===== src/rtl/udp_payload_inserter_nstage_pipeline_if.sv =====
// Valid/ready bus for the payload inserter elastic buffer.
// Carries both the upstream (in_*) and downstream (out_*) handshakes.
// slave  : view taken by the buffer itself.
// master : view taken by whatever drives and consumes the buffer.
interface udp_payload_inserter_nstage_pipeline_if #(
    parameter int PAYLOAD_WIDTH = 8
);
    logic                     in_valid;
    logic [PAYLOAD_WIDTH-1:0] in_payload;
    logic                     in_ready;
    logic                     out_valid;
    logic [PAYLOAD_WIDTH-1:0] out_payload;
    logic                     out_ready;

    modport slave (
        input  in_valid, in_payload, out_ready,
        output in_ready, out_valid, out_payload
    );

    modport master (
        output in_valid, in_payload, out_ready,
        input  in_ready, out_valid, out_payload
    );
endinterface


===== src/rtl/udp_payload_inserter_nstage_pipeline.sv =====
// DEPTH-entry elastic buffer for the UDP TX payload inserter path.
// Full 1 beat/clk throughput; in_ready is registered so it never sees out_ready
// combinationally. Defining UDP_PIPE_LEVEL_EN adds the level / almost_full ports.
module udp_payload_inserter_nstage_pipeline #(
    parameter  int PAYLOAD_WIDTH = 8,
    parameter  int DEPTH         = 4,
    parameter  int ALMOST_FULL   = 3,
    localparam int LW            = $clog2(DEPTH + 1)
) (
    input  logic clk,
    input  logic reset_n,
    udp_payload_inserter_nstage_pipeline_if.slave io_bus
`ifdef UDP_PIPE_LEVEL_EN
    ,
    output logic [LW-1:0] level,
    output logic          almost_full
`endif
);
    localparam int            AW     = $clog2(DEPTH);
    localparam logic [LW-1:0] DEPTH_L = LW'(DEPTH);

    logic [PAYLOAD_WIDTH-1:0] r_mem [DEPTH];
    logic [AW-1:0]            r_wr_ptr;
    logic [AW-1:0]            r_rd_ptr;
    logic [LW-1:0]            r_count;
    logic                     r_in_ready;

    logic                     w_push;
    logic                     w_pop;
    logic                     w_out_valid;
    logic [LW-1:0]            w_count_nxt;

    assign w_out_valid = (r_count != '0);
    assign w_push      = io_bus.in_valid & r_in_ready;
    assign w_pop       = w_out_valid & io_bus.out_ready;

    assign io_bus.in_ready    = r_in_ready;
    assign io_bus.out_valid   = w_out_valid;
    // Zero rather than stale/unreset storage when nothing is held.
    assign io_bus.out_payload = w_out_valid ? r_mem[r_rd_ptr] : '0;

    // Occupancy after the coming edge; also feeds the registered ready flag.
    always_comb begin
        w_count_nxt = r_count;
        if (w_push && !w_pop) begin
            w_count_nxt = r_count + LW'(1);
        end else if (!w_push && w_pop) begin
            w_count_nxt = r_count - LW'(1);
        end
    end

    // Pointers, occupancy and the registered accept flag.
    always_ff @(posedge clk or negedge reset_n) begin
        if (!reset_n) begin
            r_wr_ptr   <= '0;
            r_rd_ptr   <= '0;
            r_count    <= '0;
            r_in_ready <= 1'b0;
        end else begin
            if (w_push) begin
                r_wr_ptr <= r_wr_ptr + AW'(1);
            end
            if (w_pop) begin
                r_rd_ptr <= r_rd_ptr + AW'(1);
            end
            r_count    <= w_count_nxt;
            r_in_ready <= (w_count_nxt < DEPTH_L);
        end
    end

    // Storage write; the array is deliberately left out of reset.
    always_ff @(posedge clk) begin
        if (w_push) begin
            r_mem[r_wr_ptr] <= io_bus.in_payload;
        end
    end

`ifdef UDP_PIPE_LEVEL_EN
    localparam logic [LW-1:0] AF_L = LW'(ALMOST_FULL);

    logic r_almost_full;

    // Threshold flag updated on the same edge as the count it describes.
    always_ff @(posedge clk or negedge reset_n) begin
        if (!reset_n) begin
            r_almost_full <= 1'b0;
        end else begin
            r_almost_full <= (w_count_nxt >= AF_L);
        end
    end

    assign level       = r_count;
    assign almost_full = r_almost_full;
`endif
endmodule


===== src/flat_wrapper.sv =====
// flat-port wrapper written by rule: the top's interface ports become plain ports
module udp_payload_inserter_nstage_pipeline_flat 
#(
    parameter  int PAYLOAD_WIDTH = 8,
    parameter  int DEPTH         = 4,
    parameter  int ALMOST_FULL   = 3,
    localparam int LW            = $clog2(DEPTH + 1)
)
  (clk, reset_n, io_bus_in_valid, io_bus_in_payload, io_bus_out_ready, io_bus_in_ready, io_bus_out_valid, io_bus_out_payload);
  udp_payload_inserter_nstage_pipeline_if #(.PAYLOAD_WIDTH(PAYLOAD_WIDTH)) io_bus_i ();
  input  logic clk;
  input  logic reset_n;
  input wire logic [$bits(io_bus_i.in_valid)-1:0] io_bus_in_valid;
  input wire logic [$bits(io_bus_i.in_payload)-1:0] io_bus_in_payload;
  input wire logic [$bits(io_bus_i.out_ready)-1:0] io_bus_out_ready;
  output wire logic [$bits(io_bus_i.in_ready)-1:0] io_bus_in_ready;
  output wire logic [$bits(io_bus_i.out_valid)-1:0] io_bus_out_valid;
  output wire logic [$bits(io_bus_i.out_payload)-1:0] io_bus_out_payload;
  assign io_bus_i.in_valid = io_bus_in_valid;
  assign io_bus_i.in_payload = io_bus_in_payload;
  assign io_bus_i.out_ready = io_bus_out_ready;
  assign io_bus_in_ready = io_bus_i.in_ready;
  assign io_bus_out_valid = io_bus_i.out_valid;
  assign io_bus_out_payload = io_bus_i.out_payload;
  udp_payload_inserter_nstage_pipeline #(.PAYLOAD_WIDTH(PAYLOAD_WIDTH), .DEPTH(DEPTH), .ALMOST_FULL(ALMOST_FULL)) u_core (.clk(clk), .reset_n(reset_n), .io_bus(io_bus_i));
endmodule

===== config.mk =====
export PLATFORM = asap7
export DESIGN_NAME = udp_payload_inserter_nstage_pipeline_flat
export DESIGN_NICKNAME = d
export VERILOG_FILES = /design/src/rtl/udp_payload_inserter_nstage_pipeline_if.sv /design/src/rtl/udp_payload_inserter_nstage_pipeline.sv /design/src/flat_wrapper.sv
export SDC_FILE = /design/constraint.sdc
export NUM_CORES = 1
export LEC_CHECK = 0
export ABC_CLOCK_PERIOD_IN_PS = 377
export BUFFER_PORTS_ARGS = -buffer_cell BUFx2_ASAP7_75t_R
export CORE_AREA = 1 1 9.8 7.4
export CORNER = BC
export CTS_CLUSTER_DIAMETER = 20
export DETAILED_ROUTE_END_ITERATION = 16
export DIE_AREA = 0 0 10.8 8.4
export PLACE_DENSITY = 0.82
export RECOVER_POWER = 100
export SYNTH_ARGS = -nofsm -noshare
export SYNTH_HDL_FRONTEND = slang
export SYNTH_SLANG_ARGS = --single-unit

===== constraint.sdc =====
# times in ps, capacitances in fF
create_clock -name clk -period 377 [get_ports clk]
set_input_delay 0 -clock clk [delete_from_list [all_inputs] [get_ports clk]]
set_output_delay 0 -clock clk [all_outputs]
set_load 2 [all_outputs]

===== asap7_excerpts/config.mk =====
# Excerpt of asap7/config.mk
# A value set with ?= is a default, which the design's own settings replace.
export DONT_USE_CELLS          = *x1p*_ASAP7* *xp*_ASAP7*
export DONT_USE_CELLS          += SDF* ICG*
export PLACE_DENSITY ?= 0.60
export MIN_ROUTING_LAYER       ?= M2
export MIN_CLK_ROUTING_LAYER   ?= M4
export MAX_ROUTING_LAYER       ?= M7

===== asap7_excerpts/tech.lef =====
# Excerpt of asap7/lef/asap7_tech_1x_201209.lef
LAYER M1
  TYPE ROUTING ;
  DIRECTION VERTICAL ;
  PITCH 0.036 ;
  WIDTH 0.018 ;
END M1
LAYER M2
  TYPE ROUTING ;
  DIRECTION HORIZONTAL ;
  WIDTH 0.018 ;
  PITCH 0.045 0.036 ;
END M2
LAYER M3
  TYPE ROUTING ;
  DIRECTION VERTICAL ;
  PITCH 0.036 ;
  WIDTH 0.018 ;
END M3
LAYER M4
  TYPE ROUTING ;
  DIRECTION HORIZONTAL ;
  PITCH 0.048 ;
  WIDTH 0.024 ;
END M4
LAYER M5
  TYPE ROUTING ;
  DIRECTION VERTICAL ;
  PITCH 0.048 ;
  WIDTH 0.024 ;
END M5
LAYER M6
  TYPE ROUTING ;
  DIRECTION HORIZONTAL ;
  PITCH 0.064 ;
  WIDTH 0.032 ;
END M6
LAYER M7
  TYPE ROUTING ;
  DIRECTION VERTICAL ;
  PITCH 0.064 ;
  WIDTH 0.032 ;
  TYPE ROUTING ;
  DIRECTION VERTICAL ;
END M7
# Excerpt of asap7/lef/asap7sc7p5t_28_R_1x_220121a.lef
SITE asap7sc7p5t
  CLASS CORE ;
  SIZE 0.054 BY 0.270 ;
END asap7sc7p5t

===== asap7_excerpts/setRC.tcl =====
# Excerpt of asap7/setRC.tcl
# kohm/um and fF/um, for estimates until the routed wires are extracted.
set_layer_rc -layer M2 -resistance 4.62311E-02 -capacitance 1.84542E-01
set_layer_rc -layer M3 -resistance 3.63251E-02 -capacitance 1.53955E-01
set_layer_rc -layer M4 -resistance 2.03083E-02 -capacitance 1.89434E-01
set_layer_rc -layer M5 -resistance 1.93005E-02 -capacitance 1.71593E-01
set_layer_rc -layer M6 -resistance 1.18619E-02 -capacitance 1.76146E-01
set_layer_rc -layer M7 -resistance 1.25311E-02 -capacitance 1.47030E-01
set_wire_rc -signal -resistance 3.23151E-02 -capacitance 1.73323E-01
set_wire_rc -clock -resistance 5.13971E-02 -capacitance 1.44549E-01

===== asap7_excerpts/cells.lib =====
/* An excerpt, not the whole library; the values are those that the flow read. Cells: for some kinds
   of gate, the type with the most total area after synthesis (run 1). It also covers part of the
   worst setup path after synthesis (run 1). Some of that path's arcs have their delay table, with
   only the index points near the path's slews and loads. Of an arc's conditions, only those that
   set its delay on the path are kept. The other tables are samples, cut to their first index
   points. Units and nominal conditions, the same in each file, are given once. Everything else is
   left out. */
/* asap7/lib/NLDM/asap7sc7p5t_INVBUF_RVT_FF_nldm_220122.lib.gz */
library (asap7sc7p5t_INVBUF_RVT_FF_nldm_211120) {
  delay_model : table_lookup;
  capacitive_load_unit (1,ff);
  leakage_power_unit : "1pW";
  time_unit : "1ps";
  voltage_unit : "1V";
  input_threshold_pct_fall : 50;
  input_threshold_pct_rise : 50;
  nom_temperature : 0;
  nom_voltage : 0.77;
  output_threshold_pct_fall : 50;
  output_threshold_pct_rise : 50;
  slew_lower_threshold_pct_fall : 10;
  slew_lower_threshold_pct_rise : 10;
  slew_upper_threshold_pct_fall : 90;
  slew_upper_threshold_pct_rise : 90;
  operating_conditions (PVT_0P77V_0C) {
    process : 1;
    temperature : 0;
    voltage : 0.77;
  }
  lu_table_template (delay_template_7x7_x1) {
    variable_1 : input_net_transition;
    variable_2 : total_output_net_capacitance;
  }
  cell (BUFx12f_ASAP7_75t_R) {
    area : 0.26244;
    leakage_power () {
      value : 521.86;
    }
    pin (Y) {
      direction : output;
      function : "A";
    }
    pin (A) {
      direction : input;
      capacitance : 2.60175;
      rise_capacitance : 2.60175;
      fall_capacitance : 2.59691;
    }
  }
  cell (BUFx6f_ASAP7_75t_R) {
    area : 0.1458;
    pin (Y) {
      direction : output;
      function : "A";
      timing () {
        related_pin : "A";
        timing_sense : positive_unate;
        timing_type : combinational;
        cell_fall (delay_template_7x7_x1) {
          index_1 ("10, 20");
          index_2 ("2.88, 5.76, 11.52");
          values ( \
            "13.3651, 14.9841, 17.745", \
            "16.4406, 18.0847, 20.795" \
          );
        }
      }
    }
    pin (A) {
      direction : input;
      capacitance : 1.33316;
      rise_capacitance : 1.33316;
      fall_capacitance : 1.32962;
    }
  }
  cell (INVx1_ASAP7_75t_R) {
    area : 0.04374;
    pin (Y) {
      direction : output;
      function : "!A";
      timing () {
        related_pin : "A";
        timing_sense : negative_unate;
        timing_type : combinational;
        cell_fall (delay_template_7x7_x1) {
          index_1 ("20, 40");
          index_2 ("0.72, 1.44, 2.88");
          values ( \
            "7.4414, 10.1602, 14.3589", \
            "9.35102, 13.0167, 18.6943" \
          );
        }
      }
    }
    pin (A) {
      direction : input;
      capacitance : 0.683716;
      rise_capacitance : 0.683678;
      fall_capacitance : 0.683716;
    }
  }
}
/* asap7/lib/NLDM/asap7sc7p5t_OA_RVT_FF_nldm_211120.lib.gz */
library (asap7sc7p5t_OA_RVT_FF_nldm_211120) {
  lu_table_template (delay_template_7x7_x1) {
    variable_1 : input_net_transition;
    variable_2 : total_output_net_capacitance;
  }
  cell (OA21x2_ASAP7_75t_R) {
    area : 0.10206;
    leakage_power () {
      value : 118.393;
    }
    pin (Y) {
      direction : output;
      function : "(A1 * B) + (A2 * B)";
      timing () {
        related_pin : "B";
        timing_sense : positive_unate;
        timing_type : combinational;
        when : "(A1 * !A2)";
        cell_rise (delay_template_7x7_x1) {
          index_1 ("10, 20");
          index_2 ("1.44, 2.88");
          values ( \
            "17.1387, 19.688", \
            "18.9316, 21.4773" \
          );
        }
      }
    }
    pin (A1) {
      direction : input;
      capacitance : 0.618357;
      rise_capacitance : 0.61012;
      fall_capacitance : 0.618357;
    }
    pin (A2) {
      direction : input;
      capacitance : 0.64849;
      rise_capacitance : 0.64849;
      fall_capacitance : 0.648421;
    }
    pin (B) {
      direction : input;
      capacitance : 0.636321;
      rise_capacitance : 0.636321;
      fall_capacitance : 0.629252;
    }
  }
}
/* asap7/lib/NLDM/asap7sc7p5t_SIMPLE_RVT_FF_nldm_211120.lib.gz */
library (asap7sc7p5t_SIMPLE_RVT_FF_nldm_250407) {
  lu_table_template (delay_template_7x7) {
    variable_1 : input_net_transition;
    variable_2 : total_output_net_capacitance;
  }
  power_lut_template (power_template_7x7) {
    variable_1 : input_transition_time;
    variable_2 : total_output_net_capacitance;
  }
  cell (NAND2x1_ASAP7_75t_R) {
    area : 0.08748;
    cell_leakage_power : 73.0228;
    leakage_power () {
      value : 73.0228;
    }
    pin (Y) {
      direction : output;
      function : "(!A) + (!B)";
      timing () {
        related_pin : "B";
        timing_sense : negative_unate;
        timing_type : combinational;
        cell_rise (delay_template_7x7) {
          index_1 ("5, 10");
          index_2 ("0.72, 1.44");
          values ( \
            "6.22961, 8.31209", \
            "7.80387, 9.91639" \
          );
        }
      }
      internal_power () {
        related_pin : "B";
        rise_power (power_template_7x7) {
          index_1 ("5, 10");
          index_2 ("0.72, 1.44");
          values ( \
            "0.258992, 0.283162", \
            "0.236216, 0.257186" \
          );
        }
      }
    }
    pin (A) {
      direction : input;
      capacitance : 1.07898;
      rise_capacitance : 1.07898;
      fall_capacitance : 1.04531;
    }
    pin (B) {
      direction : input;
      capacitance : 1.08055;
      rise_capacitance : 1.07894;
      fall_capacitance : 1.08055;
    }
  }
  cell (OR4x1_ASAP7_75t_R) {
    area : 0.10206;
    pin (Y) {
      direction : output;
      function : "(A) + (B) + (C) + (D)";
      timing () {
        related_pin : "C";
        timing_sense : positive_unate;
        timing_type : combinational;
        cell_fall (delay_template_7x7) {
          index_1 ("10, 20");
          index_2 ("0.72, 1.44, 2.88");
          values ( \
            "25.9044, 28.7735, 33.4832", \
            "27.6714, 30.5369, 35.2469" \
          );
        }
      }
    }
    pin (A) {
      direction : input;
      capacitance : 0.65693;
      rise_capacitance : 0.65693;
      fall_capacitance : 0.65538;
    }
    pin (B) {
      direction : input;
      capacitance : 0.613645;
      rise_capacitance : 0.602144;
      fall_capacitance : 0.613645;
    }
    pin (C) {
      direction : input;
      capacitance : 0.612334;
      rise_capacitance : 0.599666;
      fall_capacitance : 0.612334;
    }
    pin (D) {
      direction : input;
      capacitance : 0.630443;
      rise_capacitance : 0.61667;
      fall_capacitance : 0.630443;
    }
  }
  cell (XNOR2x2_ASAP7_75t_R) {
    area : 0.16038;
    cell_leakage_power : 154.365;
    leakage_power () {
      value : 154.365;
    }
    pin (Y) {
      direction : output;
      function : "(A * B) + (!A * !B)";
    }
    pin (A) {
      direction : input;
      capacitance : 1.08224;
      rise_capacitance : 1.07583;
      fall_capacitance : 1.08224;
    }
    pin (B) {
      direction : input;
      capacitance : 1.01434;
      rise_capacitance : 1.01434;
      fall_capacitance : 0.918217;
    }
  }
}
/* asap7/lib/NLDM/asap7sc7p5t_SEQ_RVT_FF_nldm_220123.lib */
library (asap7sc7p5t_SEQ_RVT_FF_nldm_220123) {
  power_lut_template (passive_power_template_7x1) {
    variable_1 : input_transition_time;
  }
  cell (DFFHQNx1_ASAP7_75t_R) {
    area : 0.2916;
    leakage_power () {
      value : 150.698;
    }
    pin (QN) {
      direction : output;
      function : "IQN";
    }
    pin (CLK) {
      direction : input;
      capacitance : 0.52201;
      rise_capacitance : 0.517449;
      fall_capacitance : 0.52201;
      internal_power () {
        when : "(!D * !QN)";
        fall_power (passive_power_template_7x1) {
          index_1 ("5, 10");
          values ( \
            "0.729938, 0.724046" \
          );
        }
      }
    }
    pin (D) {
      direction : input;
      capacitance : 0.62135;
      rise_capacitance : 0.62135;
      fall_capacitance : 0.619256;
    }
    ff (IQN,IQNN) {
      clocked_on : "CLK";
      next_state : "!D";
    }
  }
}

# Word-level counts from Yosys, hierarchy flattened
# Memory sizes are Yosys's and may differ from the RTL's.
# Index checks and enable logic that the tools add are counted.
[totals] n_memories=1 ff_bits=8 output_inout_bits=10 word_cells=22 ramBits=32
[memory_table] memory="u_core.r_mem" words=4 width=8 read_ports=1 rd_clocked_by_memory_dff=0 write_ports=1 line="udp_payload_inserter_nstage_pipeline.sv:22" source="logic [PAYLOAD_WIDTH-1:0] r_mem [DEPTH];"
[op_classes] bitwise_logic=2 n_lt_le_gt_ge=1 muxes=5 reduce_logical=5 n_addsub=4
[ops] cell="two-way mux 8 bit" count=1
[ops] cell="two-way mux 3 bit" count=2
[ops] cell="adder 2 x 1 -> 2 bit, second input constant" count=2
[ops] cell="adder 3 x 1 -> 3 bit, second input constant" count=1
[ops] cell="< comparator 3 bit, second input constant" count=1
[ops] cell="nonzero test 3 bit" count=1
[ops] cell="subtractor 3 x 1 -> 3 bit, second input constant" count=1
[ops] cell="AND 1 bit" count=2
[ops] cell="logical AND 1 bit" count=2
[ops] cell="logical NOT 1 bit" count=2
[ops] cell="two-way mux 1 bit" count=2

# Depth between registers and ports, before layout
# Gate-level depths: netlist (run 1).
[depth] word_depth=6 depth_mapped=6

# Worst setup path before layout (run 1)
# Ideal clock, no wire load.
[synth_path] kind="register to register" start="reg u_core.r_wr_ptr[0]" end="mem u_core.r_mem[2][6]" t_required_ps=362.0 arrival_ps=142.0 synth_period_minus_slack_ps=157.0 path_stages_with_launch=7 setup_slack_ps=220.0 path_cell_list="DFFASRHQNx1 -> INVx1 -> OR4x1 -> BUFx6f -> BUFx12f -> NAND2x1 -> OA21x2"
[synth_lines] item="start: declaration" line="udp_payload_inserter_nstage_pipeline.sv:23" source="logic [AW-1:0] r_wr_ptr;"
[synth_lines] item="start signal: assignment" line="udp_payload_inserter_nstage_pipeline.sv:61" source="r_wr_ptr <= r_wr_ptr + AW'(1);"
[synth_lines] item="end: declaration" line="udp_payload_inserter_nstage_pipeline.sv:22"
# Straight into the memory's write port.

# Final worst setup path (run 1)
[layout_path] start="reg u_core.r_rd_ptr[0]" end="out io_bus_out_payload[1]"
[layout_via] elab_chain_cells=2
[layout_rtl] item="start: declaration" line="udp_payload_inserter_nstage_pipeline.sv:24" source="logic [AW-1:0] r_rd_ptr;"
[layout_rtl] item="start signal: assignment" line="udp_payload_inserter_nstage_pipeline.sv:64" source="r_rd_ptr <= r_rd_ptr + AW'(1);"
[layout_rtl] item="memory read (4 x 8 bit)"
[layout_rtl] item="two-way mux 8 bit" line="udp_payload_inserter_nstage_pipeline.sv:40" source="assign io_bus.out_payload = w_out_valid ? r_mem[r_rd_ptr] : '0;"
[layout_rtl] item="end: declaration" line="flat_wrapper.sv:18" source="output wire logic [$bits(io_bus_i.out_payload)-1:0] io_bus_out_payload;"
# Every way passes these cells.

# Cells and area after synthesis (run 1), for the excerpt's cell types
[synth_cell_usage] cell_type="DFFHQNx1" count=32 total_area_um2=9.331
[synth_cell_usage] cell_type="NAND2x1" count=42 total_area_um2=3.674
[synth_cell_usage] cell_type="OA21x2" count=32 total_area_um2=3.266
[synth_cell_usage] cell_type="BUFx12f" count=4 total_area_um2=1.050
[synth_cell_usage] cell_type="XNOR2x2" count=6 total_area_um2=0.962
[synth_cell_usage] cell_type="INVx1" count=21 total_area_um2=0.919
[synth_cell_usage] cell_type="BUFx6f" count=4 total_area_um2=0.583
[synth_cell_usage] cell_type="OR4x1" count=3 total_area_um2=0.306
[synth_cell_usage] cell_type="other types (19)" count=63 total_area_um2=8.602
[synth_cell_usage] cell_type="all cells" count=207 total_area_um2=28.693

# Worst setup path after synthesis (run 1), arc by arc
# Ideal clock, no wire load.
[synth_path_start] kind="register to register" launch_clk_at_ps=0.0
[synth_path_arcs] cell_type="DFFASRHQNx1" pins="CLK -> QN" edge_in_out="rise -> rise" input_slew_ps=0.0 load_cap_fF=3.57 arc_delay_ps=47.1 t_out_ps=47.1
[synth_path_arcs] cell_type="INVx1" pins="A -> Y" edge_in_out="rise -> fall" input_slew_ps=31.4 load_cap_fF=1.21 arc_delay_ps=10.8 t_out_ps=57.9
[synth_path_arcs] cell_type="OR4x1" pins="C -> Y" edge_in_out="fall -> fall" input_slew_ps=13.1 load_cap_fF=1.33 arc_delay_ps=28.9 t_out_ps=86.7
[synth_path_arcs] cell_type="BUFx6f" pins="A -> Y" edge_in_out="fall -> fall" input_slew_ps=13.6 load_cap_fF=9.08 arc_delay_ps=17.7 t_out_ps=104.4
[synth_path_arcs] cell_type="BUFx12f" pins="A -> Y" edge_in_out="fall -> fall" input_slew_ps=11.2 load_cap_fF=7.35 arc_delay_ps=14.7 t_out_ps=119.1
[synth_path_arcs] cell_type="NAND2x1" pins="B -> Y" edge_in_out="fall -> rise" input_slew_ps=7.3 load_cap_fF=0.64 arc_delay_ps=6.7 t_out_ps=125.9
[synth_path_arcs] cell_type="OA21x2" pins="B -> Y" edge_in_out="rise -> rise" input_slew_ps=12.5 load_cap_fF=0.62 arc_delay_ps=16.1 t_out_ps=142.0
[synth_path_end] arrival_ps=142.0 t_required_ps=362.0 setup_slack_ps=220.0

==> results of run 1 <==
-- through the flow --
step	cells	instance area, µm²	util	hold WS [ps]	worst slack, ps
2_1_floorplan	214	29.0	-	-16.9	220
3_3_place_gp	268	29.8	0.549	4.93	174
3_5_place_dp	268	29.8	0.549	4.93	173
4_1_cts	311	33.1	0.610	0.162	127
5_1_grt	316	33.5	0.616	3.40	116
6_report	316	33.5	0.616	3.01	126
-- sequential cells by signal, indices dropped and copies added, names as in the netlist --
register / cells
u_core.r_count: 3
u_core.r_rd_ptr: 2
u_core.r_mem: 32
u_core.r_wr_ptr: 2
u_core.io_bus.in_ready: 1
-- what timing repair did --
action,CTS,global route
hold buffers,35,5
hold endpoints to repair,47,15
resized for setup,0,0
-- cell usage after synthesis --
cell type,instances
AND2x2,1
INVx3,1
TIEHIx1,1
XNOR2x2,6
AND4x1,1
NAND2x1,42
NOR2x1,9
DFFASRHQNx1,8
NAND3x1,2
INVx1,21
BUFx6f,4
INVx4,1
OR2x2,1
AND3x1,3
OR4x1,3
AO32x1,1
OR5x1,1
OAI21x1,1
BUFx3,3
DFFHQNx1,32
OA211x2,17
BUFx2,2
XOR2x2,1
AO21x1,7
BUFx12f,4
AO21x2,2
OA21x2,32
-- worst reg2reg max path, stage delays in order, from the launching register on --
cell and delay (ps):
DFFASRHQNx1 128, OR2x2 41, XNOR2x2 21
-- metal layers --
layer,vias up,wire [µm],share of wire,track usage
M2,995,191,0.42,0.156
M6,0,0,0,0
M5,0,16,0.035,0.0218
M3,76,208,0.46,0.122
M7,-,0,0,0
M4,20,37,0.081,0.0274
M1,794,-,-,-
-- logic make-up after synthesis --
family,Yosys count,synth area share
compound gates,60,0.220
xor+xnor,7,0.0391
buf+inv,36,0.109
flops,40,0.431
other cells,1,0.00152
simple gates,63,0.200
-- power by group through the flow --
stage	clock [W]	sequential, W	combinational, W
floorplan	0	0.000376	0.000443
global placement	0	0.000408	0.000445
detailed placement	0	0.000409	0.000449
CTS	0.0000936	0.000402	0.000475
global route	0.0000986	0.000409	0.000494
finish	0.0000935	0.000402	0.000475
-- final timing paths --
check	cells after the start	endpoint	startpoint	slack, ps
max in group asynchronous	6	u_core.r_rd_ptr[0]	reset_n	351
worst min-delay path	4	u_core.r_rd_ptr[0]	io_bus_out_ready	3
worst min register to register	2	u_core.r_mem[3][3]	u_core.r_mem[3][3]	46
min in group asynchronous	6	u_core.r_count[1]	reset_n	12
worst max register to register	2	u_core.r_rd_ptr[1]	u_core.r_rd_ptr[0]	177
worst max-delay path	3	io_bus_out_payload[1]	u_core.r_rd_ptr[0]	126
-- cell type report --
cell class | instances | area [µm²]
Clock buffer | 7 | 0.671
Clock inverter | 1 | 0.0729
Multi-Input combinational cell | 130 | 13.2
Tap cell | 46 | 1.34
Sequential cell | 40 | 12.4
Timing Repair Buffer | 61 | 4.45
Tie cell | 8 | 0.350
Inverter | 23 | 1.08
Fill cell | 272 | 20.8
-- cells in the final DEF, fill, tap and decap left out, drive strengths merged, types with 6 or more instances in the layout --
cell	count
OA211	17
OA21	32
DFFASRHQN	8
DFFHQN	32
NAND2	42
BUF	68
NOR2	9
XNOR2	6
AO21	9
TIEHI	8
INV	24
==> impl_metrics.tcl, run 1 <==
set metrics [dict create \
    routabilityCongestion 0.495 \
    crit_path_cell_trace "OA211x2, OA21x2, BUFx2" \
    ys_types 27 \
    switching_share 0.342 \
    start_util 0.528 \
    drv_slew 0 \
    tns_ps 0 \
    ir_drop_v 0.00978 \
    cts_inserted_buffers 5 \
    post-cts-setup-buffer-count 0 \
    htree_levels 2 \
    route.vias.total 1885 \
    crit_slowest_cell "DFFASRHQNx1" \
    dp_hpwl_um 303 \
    dieArea_um2 90.7 \
    grt_max_degree 35 \
    synth.top_cell.area_share 0.325 \
    criticalPathCategory "flip-flop to output pin" \
    grt_pass1_wl_um 752 \
    start_kind "flip-flop" \
    status "finished, final reports clean" \
    clock_latency_ps 39 \
    worst_pin_slew_ps 199 \
    hold_violations 0 \
    yosysWarnings 1 \
    grt_use_total 0.0665 \
    grt_pass1_vias 1734 \
    ys_ff_latch 40 \
    p_clk_frac 0.096 \
    synth_area_leaders "DFFHQNx1 (33%), NAND2x1 (13%), OA21x2 (11%)" \
    max_slew_margin 0.379 \
    fmax_mhz 3980 \
    drt_iter0_markers 27 \
    wl_um 454 \
    viasPerCell 5.97 \
    clock_path_buffers 2 \
    maxCapViolations 0 \
    nNetsFinal 281 \
    dr.pass1.iters 3 \
    path_buf_inv 1 \
    critPathRequiredTime_ps 377 \
    cts-root-buf "BUFx2" \
    syn_area_um2 28.7 \
    cts_tree "done" \
    syn_to_final_growth_pct 16.7 \
    drc 0 \
    p_int_w 0.000638 \
    die_h_um 8.40 \
    timing.final.crit_share 0.667 \
    cp_max_fo 34 \
    avgSynthCellArea_um2 0.139 \
    setup_viol_count_final 0 \
    cp.arrival_ps 251 \
    crit_path_max_incr_delay_ps 122 \
    finalPower_w 0.000971 \
    switching_power_w 0.000332 \
    pwr_density_cell_nw_per_um2 29000 \
    io_buffers 21 \
    seq_area_frac_synth 0.431 \
    yosysTopAreaCell "DFFHQNx1" \
    core_area_um2 54.3 \
    drive_gt1_frac 0.485 \
    leakage_nw 19.0 \
    cts.sinks 40 \
    rsz0062_at_grt "no" \
    drtAntennaViolNets 0 \
    pwr-share-seq 0.414 \
    post-route-min-period_ps 251 \
    cts.clk_slew.worst_paths_ps 26 \
    antenna_cells 0 \
    fin_skew_ps 3.02 \
    rows 23 \
    wl_per_cell_um 1.44 \
    cpLargestDelayFamily "flip-flops" \
    worstHoldPathType "input port to flip-flop" \
    grt_overflow 0 \
    syn_inst 207 \
    endpoint_kind "output pin" \
    combPwrFrac 0.490 \
    fp.dieW_um 10.8 \
    ios 22 \
]
Power figures use the tool's default switching activity.
==> run 2: changes to the inputs <==
--- a/config.mk
+++ b/config.mk
@@ -5,14 +5,15 @@
 export SDC_FILE = /design/constraint.sdc
 export NUM_CORES = 1
 export LEC_CHECK = 0
-export ABC_CLOCK_PERIOD_IN_PS = 377
+export ABC_AREA = 1
+export ABC_CLOCK_PERIOD_IN_PS = 220
 export BUFFER_PORTS_ARGS = -buffer_cell BUFx2_ASAP7_75t_R
-export CORE_AREA = 1 1 9.8 7.4
+export CORE_AREA = 1 1 9.9 7.5
 export CORNER = BC
 export CTS_CLUSTER_DIAMETER = 20
 export DETAILED_ROUTE_END_ITERATION = 16
-export DIE_AREA = 0 0 10.8 8.4
-export PLACE_DENSITY = 0.82
+export DIE_AREA = 0 0 10.9 8.5
+export PLACE_DENSITY = 0.83
 export RECOVER_POWER = 100
 export SYNTH_ARGS = -nofsm -noshare
 export SYNTH_HDL_FRONTEND = slang
==> constraint.sdc (replaced) <==
# times in ps, capacitances in fF
create_clock -name clk -period 220 [get_ports clk]
set_input_delay 0 -clock clk [delete_from_list [all_inputs] [get_ports clk]]
set_output_delay 0 -clock clk [all_outputs]
set_load 2 [all_outputs]
==> run 2 against run 1 <==
Net effect: first-iteration DRC count increased by 26%; non-clock buffer count increased by 4; clock-buffer cell count decreased by 1; final area increased by 2.1%; sequential power increased by 59%; total power increased by 71%; area after synthesis decreased by 0.76%; cell count decreased by 1.6%; clock power increased by 120%; clock skew increased by 0.41 ps.
==> impl_metrics.tcl, run 2 <==
set metrics [dict create \
    wl_per_cell_um 1.51 \
    cts_inserted_buffers 5 \
    syn_area_um2 28.5 \
    dp_hpwl_um 319 \
    post-route-min-period_ps 198 \
    routabilityCongestion 0.539 \
    core_area_um2 55.0 \
    yosysWarnings 1 \
    drive_gt1_frac 0.404 \
    drtAntennaViolNets 0 \
    cp_max_fo 10 \
    avgSynthCellArea_um2 0.145 \
    n_fill_cell 291 \
    max_slew_margin 0.779 \
    cts_tree "done" \
    clock_latency_ps 40 \
    rsz0062_at_grt "no" \
    ys_ff_latch 40 \
    p_int_w 0.00103 \
    maxCapViolations 0 \
    yosysTopAreaCell "DFFHQNx1" \
    switching_power_w 0.000626 \
    status "finished, final reports clean" \
    htree_levels 2 \
    synth.top_cell.area_share 0.328 \
    async_flop_share 0.200 \
    combPwrFrac 0.490 \
    largest_register "u_core.r_mem" \
    worst_pin_slew_ps 70.6 \
    rows 23 \
    cts-root-buf "BUFx2" \
    hp-start "io_bus_out_ready" \
    start_util 0.518 \
    crit_path_max_incr_delay_ps 66 \
    wl_m4_um 36 \
    tns_ps 0 \
    syn_inst 196 \
    endpoint_kind "output pin" \
    fin_skew_ps 3.43 \
    ys.flop_type "DFFHQNx1" \
    seq_area_um2 12.4 \
    multi_input_area_um2 13.9 \
    ir_drop_v 0.0155 \
    start_kind "flip-flop" \
    cts.clk_slew.worst_paths_ps 30 \
    crit_path_cell_trace "NAND2x2, NOR2x2, AOI21x1, BUFx2" \
    crit_start "u_core.r_count[0]" \
    wl_um 470 \
    pwr_density_cell_nw_per_um2 48400 \
    synth_area_leaders "DFFHQNx1 (33%), NAND2x1 (11%), DFFASRHQNx1 (11%)" \
    route.vias.total 1921 \
    antenna_cells 0 \
    timing.final.crit_share 0.902 \
    p_clk_frac 0.123 \
    leakage_nw 19.1 \
    dieArea_um2 92.7 \
    hold_violations 0 \
    criticalPathCategory "flip-flop to output pin" \
    drt_iter0_markers 34 \
    crit_slowest_cell "DFFASRHQNx1" \
    ios 22 \
    r2r_start "u_core.io_bus.in_ready" \
    largest_reg_flops 32 \
    grt_use_total 0.0693 \
    yosys.cell_count.top_type "NAND2x1" \
    grt_max_degree 18 \
    drc 0 \
    drv_slew 0 \
    critPathRequiredTime_ps 220 \
    switching_share 0.378 \
    pwr-share-seq 0.387 \
    ys_types 23 \
    clock_path_buffers 2 \
    grt_pass1_wl_um 819 \
    post-cts-setup-buffer-count 0 \
    fmax_mhz 5040 \
    grt_overflow 0 \
    worstHoldPathType "input port to flip-flop" \
    dr.pass1.iters 2 \
    io_buffers 21 \
    viasPerCell 6.18 \
    wl_m3_um 214 \
    yosys-top-cells-count "NAND2x1 (36), AO21x1 (32), DFFHQNx1 (32)" \
    grt_pass1_vias 1893 \
    fp.dieW_um 10.9 \
    drt-m2-wl_um 198 \
    cp.arrival_ps 198 \
    largestRegisters "u_core.r_mem: 32 flops, u_core.r_count: 3 flops" \
    setup_viol_count_final 0 \
    nNetsFinal 276 \
    final_common_cell "BUFx2" \
    cts.sinks 40 \
    seq_area_frac_synth 0.434 \
    final_cell_mix "BUFx2 (68), NAND2x1 (37), AO21x1 (32), DFFHQNx1 (32), OAI21x1 (20)" \
    preCtsSetupSlack_ps 41.7 \
    cts-resized-gates 0 \
    die_h_um 8.50 \
    ctsHoldBuffers 41 \
    syn_to_final_growth_pct 20.1 \
    setup_ws_ps 21.6 \
]
==> run 2: through the flow <==
| step | utilization | instances | total power (W) | instance area [µm²] | hold WS, ps |
|---|---|---|---|---|---|
| after floorplan | - | 203 | 0.00135 | 28.8 | -16.9 |
| after global placement | 0.550 | 261 | 0.00144 | 30.3 | 5.04 |
| after detailed placement | 0.550 | 261 | 0.00145 | 30.3 | 5.09 |
| after CTS | 0.623 | 310 | 0.00166 | 34.2 | 0.149 |
| after global routing | 0.622 | 311 | 0.00171 | 34.2 | 2.02 |
| final | 0.622 | 311 | 0.00166 | 34.2 | 4.04 |
==> run 2: path summary, 6_finish.rpt <==
path | slack (ps) | end | cells after the start
max | 22 | io_bus_out_payload[4] | 4
min | 4 | u_core.r_count[1] | 6
max reg2reg | 24 | u_core.r_mem[3][1] | 6
min reg2reg | 35 | u_core.r_mem[0][3] | 1
max in group asynchronous | 196 | u_core.r_count[2] | 6
min in group asynchronous | 10 | u_core.r_rd_ptr[0] | 6
==> run 2: area by class of cell <==
type | count | share of cell area
Tie cell | 8 | 0.0102
Inverter | 9 | 0.0145
Clock inverter | 2 | 0.00554
Tap cell | 46 | 0.0392
Clock buffer | 6 | 0.0234
Timing Repair Buffer | 65 | 0.139
Multi-Input combinational cell | 135 | 0.406
Sequential cell | 40 | 0.361
==> run 2: cells by family (layout without fill, tap and decap cells) <==
kind of cell / after synthesis / count (layout) / share of synthesized area
AOI/OAI and AO/OA: 78 / 78 / 0.279
xor gates and xnor gates: 7 / 7 / 0.0394
buffers and inverters: 20 / 82 / 0.0722
DFF: 40 / 40 / 0.434
other: 1 / 8 / 0.00154
and+or+nand+nor: 50 / 50 / 0.174
==> run 2: critical path, delay by kind of cell (launching register included) <==
kind | cells | cell delay, ps
AOI/OAI and AO/OA | 1 | 17
buffers and inverters | 1 | 18
DFF | 1 | 66
and+or+nand+nor | 2 | 54
==> run 2: routing by layer <==
layer | global-route usage | share of wire | vias up
M7 | 0 | 0 | -
M6 | 0 | 0 | 0
M5 | 0.0298 | 0.043 | 0
M4 | 0.0167 | 0.077 | 22
M3 | 0.133 | 0.46 | 93
M2 | 0.159 | 0.42 | 1030
M1 | - | - | 776
==> run 2: power by group through the flow <==
stage	clock network (W)	registers [W]	logic, W
after detailed placement	0	0.000654	0.000793
after CTS	0.000204	0.000643	0.000817
after floorplan	0	0.000633	0.000716
final	0.000203	0.000641	0.000812
after global routing	0.000212	0.000651	0.000849
after global placement	0	0.000652	0.000786
